===== src/rtl/vote_ctrl.sv =====
// vote_ctrl: 5-voter ballot collector with per-voter ack, TIMEOUT-bounded COLLECT, 3-of-5 bitwise majority result, count and timed_out, done pulse
module vote_ctrl #(
  parameter int TIMEOUT = 16
) (
  input  logic        clk,
  input  logic        rst,
  input  logic        start,
  input  logic [4:0]  vld,
  input  logic [14:0] ballots,
  output logic [4:0]  ack,
  output logic        busy,
  output logic        done,
  output logic [2:0]  result,
  output logic [2:0]  count,
  output logic        timed_out
);
  typedef enum logic [1:0] {IDLE, COLLECT, DECIDE, DONE} state_t;
  state_t      state;
  logic [7:0]  timer;
  logic [4:0]  rcv, take, rcv_n;
  logic [14:0] store, tmask;
  logic [2:0]  maj, cnt;
  logic        last;
  function automatic logic [2:0] popcnt(input logic [4:0] v);
    popcnt = 3'(v[0]) + 3'(v[1]) + 3'(v[2]) + 3'(v[3]) + 3'(v[4]);
  endfunction
  always_comb begin
    take  = state == COLLECT ? vld & ~rcv : 5'd0;
    rcv_n = rcv | take;
    tmask = {{3{take[4]}}, {3{take[3]}}, {3{take[2]}}, {3{take[1]}}, {3{take[0]}}};
    last  = timer == 8'(TIMEOUT - 1);
    cnt   = popcnt(rcv);
    maj   = 3'd0;
    for (int b = 0; b < 3; b++)
      maj[b] = popcnt({store[12+b], store[9+b], store[6+b], store[3+b], store[b]}) > 3'd2;
  end
  always_ff @(posedge clk) begin
    if (rst) begin
      state     <= IDLE;
      ack       <= 5'd0;
      busy      <= 1'b0;
      done      <= 1'b0;
      result    <= 3'd0;
      count     <= 3'd0;
      timed_out <= 1'b0;
      timer     <= 8'd0;
      rcv       <= 5'd0;
      store     <= 15'd0;
    end else begin
      ack  <= take;
      done <= 1'b0;
      case (state)
        IDLE: if (start) begin
          state <= COLLECT;
          busy  <= 1'b1;
          timer <= 8'd0;
          rcv   <= 5'd0;
          store <= 15'd0;
        end
        COLLECT: begin
          store <= (store & ~tmask) | (ballots & tmask);
          rcv   <= rcv_n;
          timer <= timer + 8'd1;
          if (&rcv_n || last) state <= DECIDE;
        end
        DECIDE: begin
          result    <= maj;
          count     <= cnt;
          timed_out <= cnt != 3'd5;
          done      <= 1'b1;
          state     <= DONE;
        end
        default: begin
          state <= IDLE;
          busy  <= 1'b0;
        end
      endcase
    end
  end
endmodule


===== config.mk =====
export PLATFORM = asap7
export DESIGN_NAME = vote_ctrl
export DESIGN_NICKNAME = d
export VERILOG_FILES = /design/src/rtl/vote_ctrl.sv
export SDC_FILE = /design/constraint.sdc
export NUM_CORES = 1
export LEC_CHECK = 0
export BUFFER_PORTS_ARGS = -buffer_cell BUFx2_ASAP7_75t_R
export CAP_MARGIN = 20
export CORE_ASPECT_RATIO = 0.5
export CORE_UTILIZATION = 57
export CORNER = WC
export CTS_BUF_LIST = BUFx8_ASAP7_75t_R BUFx16f_ASAP7_75t_R
export CTS_CLUSTER_SIZE = 40
export DETAILED_ROUTE_END_ITERATION = 8
export HOLD_SLACK_MARGIN = 5.0
export PLACE_DENSITY = 0.93
export SLEW_MARGIN = 0
export SYNTH_ARGS = -nofsm -noshare
export SYNTH_HDL_FRONTEND = slang
export SYNTH_SLANG_ARGS = --single-unit

===== constraint.sdc =====
# times in ps, capacitances in fF
create_clock -name clk -period 590 [get_ports clk]
set_clock_uncertainty 20 [all_clocks]
set_input_delay 29.5 -clock clk [delete_from_list [all_inputs] [get_ports clk]]
set_output_delay 29.5 -clock clk [all_outputs]
set_load 0.5 [all_outputs]

==> summary.md, run 1 <==
| Metric | Value |
|---|---|
| GRT Overall Usage | `a little under a tenth` |
| CP endpoint kind | `flip-flop` |
| Placer Congestion | `about 0.54` |
| Reg2reg path depth | `6` |
| GRT overflow | `0` |
| Syn Inst Count | `about 240` |
| Core Area | `about 53 um2` |
| DP Cell Count | `between 200 and 300` |
| First-pass GRT wire length | `1050 um` |
| Max Cap Violations | `0` |
| Antenna Cells | `0` |
| Area Overhead vs Synth | `18.7%` |
| Clk root buf | `BUFx8` |
| Worst-Skew Late Latency | `slightly below 70 ps` |
| Die width | `between 10 and 15 um` |
| H-tree depth | `2` |
| Critical path peak fanout | `3` |
| Dpl hpwl | `between 400 and 500 um` |
| Setup violators final | `0` |
| Upper clock frequency limit | `approximately 2200 MHz` |
| Post-synthesis cell type count | `29` |
| Slew Limit Headroom | `between 50% and 60%` |
| Starting Density | `approximately three fifths` |
| RSZ-0062 raised after global routing | `false` |
| Compound-Gate Fraction of Synth Area | `26.2%` |
| WP depth | `6` |
| WS Path Type | `reg -> reg` |
| Final WS setup | `134 ps` |
| Adder-Cell Fraction of Synth Area | `between 3 and 4%` |
| WL per Instance | `about 1.9 um` |
| Post-synthesis xor/xnor area fraction | `0.515%` |
| Startpoint Class | `flip-flop` |
| DR iter-0 viols | `just over 50` |
| Commonest non-fill, non-tap cell in the layout | `BUFx2` |
| Final ANT Viol Nets | `0` |
| CTS sink count | `44` |
| Async SR Flop Fraction | `0%` |
| Cell chain of the critical path | `FAx1 > INVx1 > FAx1 > XOR2x2 > OR3x1 > OA211x2` |
| Seq/Total Area, Yosys | `approximately 41%` |
| Slowest CP cell | `DFFHQNx1` |
| Worst Path Buf+Inv | `1` |
| Vias in the first global route | `2383` |
| Cell mode on critical path | `FAx1` |
| Leakage | `~450 nW` |
| Fin cells | `340` |
| Post-layout nets | `around 330` |
| Worst Tran Pin Value | `145 ps` |
| Mapped Avg Cell Area | `roughly 0.13 um2` |
| Largest net degree at the start of global routing | `14` |
| Max Slew Vio Count | `0` |
| Status | `completed` |
| Synth Net Count | `between 200 and 300` |
| Worst reg2reg startpoint | `rcv[1]` |
| Period utilization | `around 77%` |
| Most common flop cell mapped by yosys | `DFFHQNx1` |
| Worst path arrival time | `roughly 500 ps` |
| Post-synth top area share | `between 40 and 50%` |
| Remaining DRCs | `0` |
| Proportion of layout cells with a drive suffix above 1 | `39.4%` |
| Worst slack, placed | `151 ps` |
| Final min period | `roughly 460 ps` |
| Total Wirelength | `roughly 650 um` |
| CP top delay family | `adder cells` |
| End of the worst register-to-register path | `count[1]` |
| Clock tree buffer depth | `2` |
| Routed vias | `between 2000 and 2500` |
| CP endpoint | `count[1]` |
| Number of CTS-inserted buffers | `5` |
| YS warnings | `1` |
| Die area | `90.0 um2` |
| Die height | `7.23 um` |
| Worst hold path type | `in -> reg` |
| Yosys top cell by area | `DFFHQNx1` |
| Critical Path Source | `rcv[1]` |
| I/O pins | `37` |
| Setup TNS | `0 ps` |
| CTS clk-pin slew, worst paths | `~25 ps` |
| Setup bufs post-CTS | `0` |
| Worst IR drop on VDD | `0.00254 V` |
| 1st-pass router iterations | `4` |
| DR vias/cell | `about 7.2` |
| Largest cells by area after synthesis | `DFFHQNx1 (41%), INVx1 (6.6%), BUFx2 (5.1%), OA211x2 (4.5%), OR3x1 (3.9%)` |
| #FFs+latches synth | `44` |
| CTS tree | `done` |
| Worst endpoint required time | `around 630 ps` |
| Commonest non-fill, non-tap cells in the layout | `BUFx2 (75), INVx1 (49), DFFHQNx1 (44)` |
| Worst hold slack | `between 10 and 15 ps` |
| Site Rows | `19` |
| Flop-to-flop setup slack | `134 ps` |
| Final Hold Fails | `0` |
| PwrDens | `5010 nW/um2` |
| Slowest cell delay on critical path | `between 100 and 150 ps` |
| Port bufs | `36` |
| Main combinational cell family by area after synthesis | `compound AO/OA/AOI/OAI gates` |
| Simple logic cell fraction of the synthesized area | `between 10% and 20%` |
| Mapped cell area | `approximately 31 um2` |
## worst min path at each step
stage,startpoint,to,depth (start not counted)
final,vld[2],rcv[2],4
after global routing,vld[2],rcv[2],4
after global placement,ballots[5],store[5],2
after floorplan,rst,ack[0],1
after CTS,vld[2],rcv[2],4
after detailed placement,ballots[5],store[5],2
## registers in the layout, summed over array words and instances (netlist names)
| register | cells |
|---|---|
| count | 3 |
| timed_out | 1 |
| timer | 8 |
| state | 2 |
| rcv | 5 |
| result | 3 |
| done | 1 |
| store | 15 |
| busy | 1 |
| ack | 5 |
## area by class of cell
cell class / count / area (um2)
Timing Repair Buffer: 75 / 5.47
Clock buffer: 6 / 1.05
Inverter: 48 / 2.11
Multi-Input combinational cell: 127 / 14.3
Clock inverter: 2 / 0.0875
Fill cell: 197 / 16.5
Tap cell: 38 / 1.11
Sequential cell: 44 / 12.8
## metrics by stage
stage	area [um2]	total power [mW]	util (%)
final	37.0	0.185	69.1
after global routing	37.0	0.189	69.1
after CTS	37.0	0.183	69.1
after detailed placement	33.2	0.132	62.1
after global placement	33.2	0.131	62.1
after floorplan	31.1	0.126	-
## worst reg2reg max path: stages (launching register included)
cell and delay, ps:
DFFHQNx1 101, FAx1 95, INVx1 29, FAx1 55
XOR2x2 54, OR3x1 44, OA211x2 54
## cell families (layout without fill, tap and decap cells)
kind of cell             after synthesis  after routing
flip-flops                            44             44
buffers and inverters                 72            131
AO/OA/AOI/OAI                         68             68
adder cells (fa/ha/maj)                5              5
AND/OR/NAND/NOR                       53             53
XOR/XNOR                               1              1
## cells in the mapped netlist, types with 4 or more instances
master,number
INVx1,47
DFFHQNx1,44
BUFx2,22
OR3x1,14
AO21x1,13
OA211x2,12
AO32x1,10
AOI21x1,10
AND2x2,9
NAND2x1,8
OA21x2,6
OAI21x1,6
FAx1,5
NOR2x1,5
AND4x1,4
AOI211x1,4
## layer usage
layer / vias to the layer above / wire [um] / global-route usage [%]
M1: 914 / - / -
M6: 0 / 0 / 0
M3: 190 / 345 / 20.6
M2: 1297 / 206 / 18.3
M4: 44 / 65 / 2.78
M5: 0 / 32 / 3.40
M7: - / 0 / 0
## what timing repair did
action                                  4_1_cts  5_1_grt
hold buffers                                 36        0
endpoints found under the setup margin        0        0
resized for setup                             0        0
endpoints found under the hold margin        19        0
## power by group
| part | switching (mW) | leakage (nW) | internal, mW |
|---|---|---|---|
| Clock | 0.0224 | 20.5 | 0.0275 |
| Sequential | 0.00579 | 115 | 0.0804 |
| Combinational | 0.0254 | 315 | 0.0231 |
| Total | 0.0536 | 450 | 0.131 |
Power figures use the tool's default switching activity.
==> inputs of run 2 (changes only) <==
clock period = 433 ps   (was 590 ps; I/O delays follow)
==> run 2 against run 1 <==
The run now ends with negative setup slack unresolved; critical path type unchanged; worst setup slack got worse by 150 ps; largest power group unchanged; critical path depth did not move; cell count rose by 2.6%; sequential power rose by 34%.
==> summary.md, run 2 (synthesis gave the netlist of run 1 again) <==
| Metric | Value |
|---|---|
| End of the worst register-to-register path | `timed_out` |
| Worst hold path type | `in -> reg` |
| Sw Ratio | `between 30% and 40%` |
| CTS tree | `done` |
| Slowest cell delay on critical path | `approximately 95 ps` |
| Worst Tran Pin Value | `roughly 150 ps` |
| M3 wire length | `338 um` |
| Beginning of the worst hold path | `start` |
| Flop-to-flop setup slack | `-18 ps` |
| PwrDens | `between 6000 and 7000 nW/um2` |
| WL M2 | `approximately 230 um` |
| Vias in the first global route | `approximately 2400` |
| Proportion of layout cells with a drive suffix above 1 | `between 40% and 50%` |
| 1st-pass router iterations | `4` |
| Period utilization | `104%` |
| I/O pins | `37` |
| Slowest CP cell | `DFFHQNx1` |
| Register share of total power | `a little under half` |
| Fin cells | `approximately 350` |
| Worst reg2reg startpoint | `rcv[1]` |
| Max Cap Violations | `0` |
| GRT Overall Usage | `about a tenth` |
| Number of CTS-inserted buffers | `5` |
| Max layer used | `M5` |
| CP endpoint kind | `flip-flop` |
| Final Hold Fails | `0` |
| CTS sink count | `44` |
| Clock tree buffer depth | `2` |
| Total Wirelength | `681 um` |
| Port bufs | `36` |
| Routed vias | `between 2000 and 3000` |
| Biggest regs | `store (15), timer (8)` |
| Critical Path Source | `rcv[1]` |
| RSZ-0062 raised after global routing | `true` |
| WHS Endpoint | `timer[5]` |
| Final min period | `451 ps` |
| Slew Limit Headroom | `roughly half` |
| Max Slew Vio Count | `0` |
| Die height | `7.23 um` |
| Core Area | `between 50 and 60 um2` |
| Cell mode on critical path | `FAx1` |
| Cell chain of the critical path | `FAx1 > INVx1 > FAx1 > BUFx2 > AND4x1 > AOI211x1` |
| Final ANT Viol Nets | `0` |
| Commonest non-fill, non-tap cells in the layout | `BUFx2 (83), INVx1 (47), DFFHQNx1 (44)` |
| Setup violators final | `3` |
| Starting Density | `about three fifths` |
| First-pass GRT wire length | `1080 um` |
| Post-layout nets | `338` |
| Final WS setup | `-18.3 ps` |
| Die width | `about 12 um` |
| Failing checks | `negative setup slack` |
| Startpoint Class | `flip-flop` |
| Clk root buf | `BUFx8` |
| Worst IR drop on VDD | `0.00316 V` |
| H-tree depth | `2` |
| Leakage | `about 460 nW` |
| Status | `finished with violations` |
| Most flop-heavy register | `store` |
| Die area | `about 90 um2` |
| Cell Int Power | `roughly 0.18 mW` |
| Switching pwr | `0.0787 mW` |
| Reg2reg path depth | `6` |
| Antenna Cells | `0` |
| Site Rows | `19` |
| Critical path peak fanout | `2` |
| Remaining DRCs | `0` |
| CP top delay family | `adder cells` |
| Worst path arrival time | `around 480 ps` |
| Worst-Skew Late Latency | `70 ps` |
| GRT overflow | `0` |
| WS Path Type | `reg -> reg` |
| Worst endpoint required time | `about 460 ps` |
| Placer Congestion | `between 0.5 and 0.6` |
| WL M4 | `between 70 and 80 um` |
| Largest net degree at the start of global routing | `16` |
| DR vias/cell | `a little over 7` |
| Commonest non-fill, non-tap cell in the layout | `BUFx2` |
| WL per Instance | `around 2.0 um` |
| Worst Path Buf+Inv | `2` |
| Setup TNS | `-44.5 ps` |
| Upper clock frequency limit | `between 2000 and 2500 MHz` |
| Clock group share of total power | `26.9%` |
| WHS Path Cells | `4` |
| Area Overhead vs Synth | `20.9%` |
| Worst hold slack | `~9.1 ps` |
| DP Cell Count | `between 300 and 400` |
| Comb pwr share | `between 20% and 30%` |
| Max FFs per register | `15` |
| Dpl hpwl | `404 um` |
| CTS clk-pin slew, worst paths | `roughly 27 ps` |
| DR iter-0 viols | `75` |
[run 2: changes by cell type in the layout (fill, tap and decap cells not counted), sizes merged]
| cell | change |
|---|---|
| INV | +1 |
| BUF | +8 |
[run 2: routing by layer]
layer	track usage (%)	vias to the layer above
M3	20.0	219
M2	20.3	1319
M4	2.65	49
M1	-	933
M6	0	0
M7	0	-
M5	3.65	0
[run 2: worst max path at each step]
| stage | to | cells past startpoint |
|---|---|---|
| CTS | count[0] | 5 |
| finish | timed_out | 6 |
| global route | timed_out | 6 |
| floorplan | count[1] | 7 |
| detailed placement | count[0] | 5 |
| global placement | count[0] | 5 |
[run 2: area by class of cell]
class / instances / area (um2)
Clock buffer: 5 / 0.875
Clock inverter: 3 / 0.277
Timing Repair Buffer: 84 / 6.14
Fill cell: 205 / 15.8
Inverter: 48 / 2.11
Multi-Input combinational cell: 127 / 14.3
Sequential cell: 44 / 12.8
Tap cell: 38 / 1.11
[run 2: timing repair]
item                                    in CTS  in global routing
resized for setup                            0                  0
pin swaps                                    3                  2
endpoints found under the setup margin       2                  3
hold buffers                                36                  0
hold endpoints to repair                    28                  0
setup buffers                                3                  1
[run 2: tightest hold or removal path, cell delays in order]
cell and delay [ps]:
BUFx2 28, OAI21x1 32, OAI21x1 25, AOI21x1 12
[run 2: per-stage QoR]
step	utilization, %	power (mW)	setup slack, ps	instance area, um2
after floorplan	-	0.171	-16.0	31.2
after global placement	62.8	0.180	13.0	33.6
after detailed placement	62.8	0.182	-6.17	33.6
after CTS	70.3	0.253	1.81	37.6
after global routing	70.4	0.262	-25.5	37.6
final	70.4	0.256	-18.3	37.6
[run 2: power by group through the flow]
stage / Clock (mW) / Sequential, mW / Combinational, mW
after CTS: 0.0684 / 0.116 / 0.0683
after global placement: 0 / 0.119 / 0.0608
after detailed placement: 0 / 0.119 / 0.0621
after floorplan: 0 / 0.119 / 0.0526
final: 0.0690 / 0.116 / 0.0710
after global routing: 0.0714 / 0.117 / 0.0736
==> inputs of run 3 (changes only) <==
CORE_UTILIZATION = 50   (was 57)
PLACE_DENSITY = 0.85   (was 0.93)
==> run 3 against run 2 <==
Critical path depth unchanged; the run still ends with negative setup slack unresolved; first-iteration DRC count increased by 2.7%; fmax increased by 1.3%; critical path type unchanged; global-route usage decreased by 2.1 points; cell area increased by 1.7%; clock-buffer cell count increased by 1; hold slack improved by 3.6 ps; via count decreased by 6.3%; cell count increased by 2.0%; register-to-register slack improved by 6 ps.
==> summary.md, run 3 (synthesis gave the netlist of run 1 again) <==
| Metric | Value |
|---|---|
| Worst reg2reg startpoint | `rcv[1]` |
| Clk root buf | `BUFx8` |
| Worst IR drop on VDD | `0.00370 V` |
| Biggest regs | `store (15), timer (8)` |
| WL per Instance | `roughly 1.6 um` |
| Vias in the first global route | `roughly 2300` |
| CP endpoint kind | `flip-flop` |
| RSZ-0062 raised after global routing | `true` |
| CTS tree | `done` |
| WHS Path Cells | `4` |
| Final ANT Viol Nets | `0` |
| Site Rows | `20` |
| Total power draw | `0.265 mW` |
| Clock tree buffer depth | `2` |
| Die height | `about 7.6 um` |
| Final WS setup | `-12.6 ps` |
| Final min period | `approximately 450 ps` |
| Startpoint Class | `flip-flop` |
| End of the worst register-to-register path | `timed_out` |
| Worst Tran Pin Value | `roughly 140 ps` |
| Number of fill cells | `~250` |
| Slew Limit Headroom | `a little under three fifths` |
| Reg2reg path depth | `6` |
| Most flop-heavy register | `store` |
| Slowest cell delay on critical path | `approximately 94 ps` |
| Core Area | `60.1 um2` |
| Die width | `~13 um` |
| WS Path Type | `reg -> reg` |
| Placer Congestion | `approximately 0.52` |
| Starting Density | `about half` |
| Max FFs per register | `15` |
| Max Cap Violations | `0` |
| Worst path arrival time | `471 ps` |
| WHS Endpoint | `timer[7]` |
| Die area | `roughly 100 um2` |
| Beginning of the worst hold path | `start` |
| Number of CTS-inserted buffers | `5` |
| Post-layout nets | `roughly 340` |
| Final Hold Fails | `0` |
| Worst hold path type | `in -> reg` |
| Proportion of layout cells with a drive suffix above 1 | `between 40% and 50%` |
| Leakage | `approximately 470 nW` |
| Cell mode on critical path | `FAx1` |
| Period utilization | `103%` |
| Total Wirelength | `between 500 and 600 um` |
| GRT Overall Usage | `7.45%` |
| First-pass GRT wire length | `970 um` |
| Status | `finished with violations` |
| Setup violators final | `2` |
| Upper clock frequency limit | `2240 MHz` |
| Remaining DRCs | `0` |
| Post_cts resized | `0` |
| Commonest non-fill, non-tap cells in the layout | `BUFx2 (88), INVx1 (47), DFFHQNx1 (44)` |
| Area Overhead vs Synth | `23.0%` |
| Max Slew Vio Count | `0` |
| 1st-pass router iterations | `4` |
| Port bufs | `36` |
| CTS sink count | `44` |
| H-tree depth | `2` |
| Dpl hpwl | `a little over 400 um` |
| GRT overflow | `0` |
| Cell chain of the critical path | `FAx1 > INVx1 > FAx1 > BUFx2 > AND4x1 > AOI211x1` |
| DR vias/cell | `between 6 and 7` |
| Largest net degree at the start of global routing | `16` |
| I/O pins | `37` |
| Worst endpoint required time | `around 460 ps` |
| CTS clk-pin slew, worst paths | `between 20 and 30 ps` |
| Register area | `12.8 um2` |
| Failing checks | `negative setup slack` |
| Routed vias | `2361` |
| Antenna Cells | `0` |
| PwrDens | `a little under 7000 nW/um2` |
| DP Cell Count | `between 300 and 400` |
| Worst-Skew Late Latency | `69 ps` |
| Fin cells | `about 360` |
| Critical path peak fanout | `2` |
| Flop-to-flop setup slack | `-13 ps` |
| Commonest non-fill, non-tap cell in the layout | `BUFx2` |
| Slowest CP cell | `DFFHQNx1` |
| Multi-input gate area | `approximately 14 um2` |
| DR iter-0 viols | `77` |
| Worst hold slack | `12.7 ps` |
==> run 3: cell count changes in the layout (fill, tap and decap cells not counted), sizes merged <==
cell	change
INV	-1
BUF	+6
==> run 3: worst max-delay path by stage <==
stage | from | endpoint
2_1_floorplan | rcv[1] | count[1]
5_1_grt | rcv[1] | timed_out
3_5_place_dp | rcv[1] | count[0]
3_3_place_gp | rcv[1] | count[0]
4_1_cts | rcv[0] | count[0]
6_report | rcv[1] | timed_out
==> run 3: routing by layer <==
metal | vias up | track usage [%] | routed length (um)
M6 | 0 | 0 | 0
M2 | 1222 | 14.7 | 187
M5 | 0 | 3.27 | 33
M1 | 943 | - | -
M3 | 156 | 16.4 | 296
M7 | - | 0 | 0
M4 | 40 | 1.96 | 50
==> run 3: power breakdown <==
part | total [mW] | switching (mW) | internal, mW
Clock | 0.0792 | 0.0340 | 0.0451
Combinational | 0.0699 | 0.0352 | 0.0343
Sequential | 0.116 | 0.00643 | 0.109
==> run 3: critical path: cells and delay by family (launching register included) <==
| kind | cells | cell delay (ps) |
|---|---|---|
| fa+ha+maj | 2 | 183 |
| flops | 1 | 94 |
| buf+inv | 2 | 77 |
| simple gates | 1 | 26 |
| compound gates | 1 | 21 |
==> run 3: stage by stage <==
step | setup TNS [ps] | instance area, um2 | setup WS (ps) | utilization (%)
6_report | -22.3 | 38.3 | -12.6 | 63.8
5_1_grt | -48.9 | 38.3 | -22.5 | 63.8
4_1_cts | 0 | 38.2 | 5.61 | 63.6
3_5_place_dp | 0 | 33.6 | 4.86 | 56.0
3_3_place_gp | 0 | 33.6 | 12.9 | 56.0
2_1_floorplan | -25.4 | 31.2 | -16.0 | -
==> run 3: timing repair <==
item / CTS / global route
hold endpoints to repair: 24 / 0
pin swaps: 2 / 3
setup buffers: 2 / 1
hold buffers: 42 / 0
endpoints found under the setup margin: 1 / 3
==> run 3: layout make-up <==
type,count,share of cell area [%]
multi-input combinational,127,37.3
sequential,44,33.5
timing repair buffer,89,17.0
inverter,48,5.52
clock buffer,6,3.12
tap,40,3.05
clock inverter,2,0.495
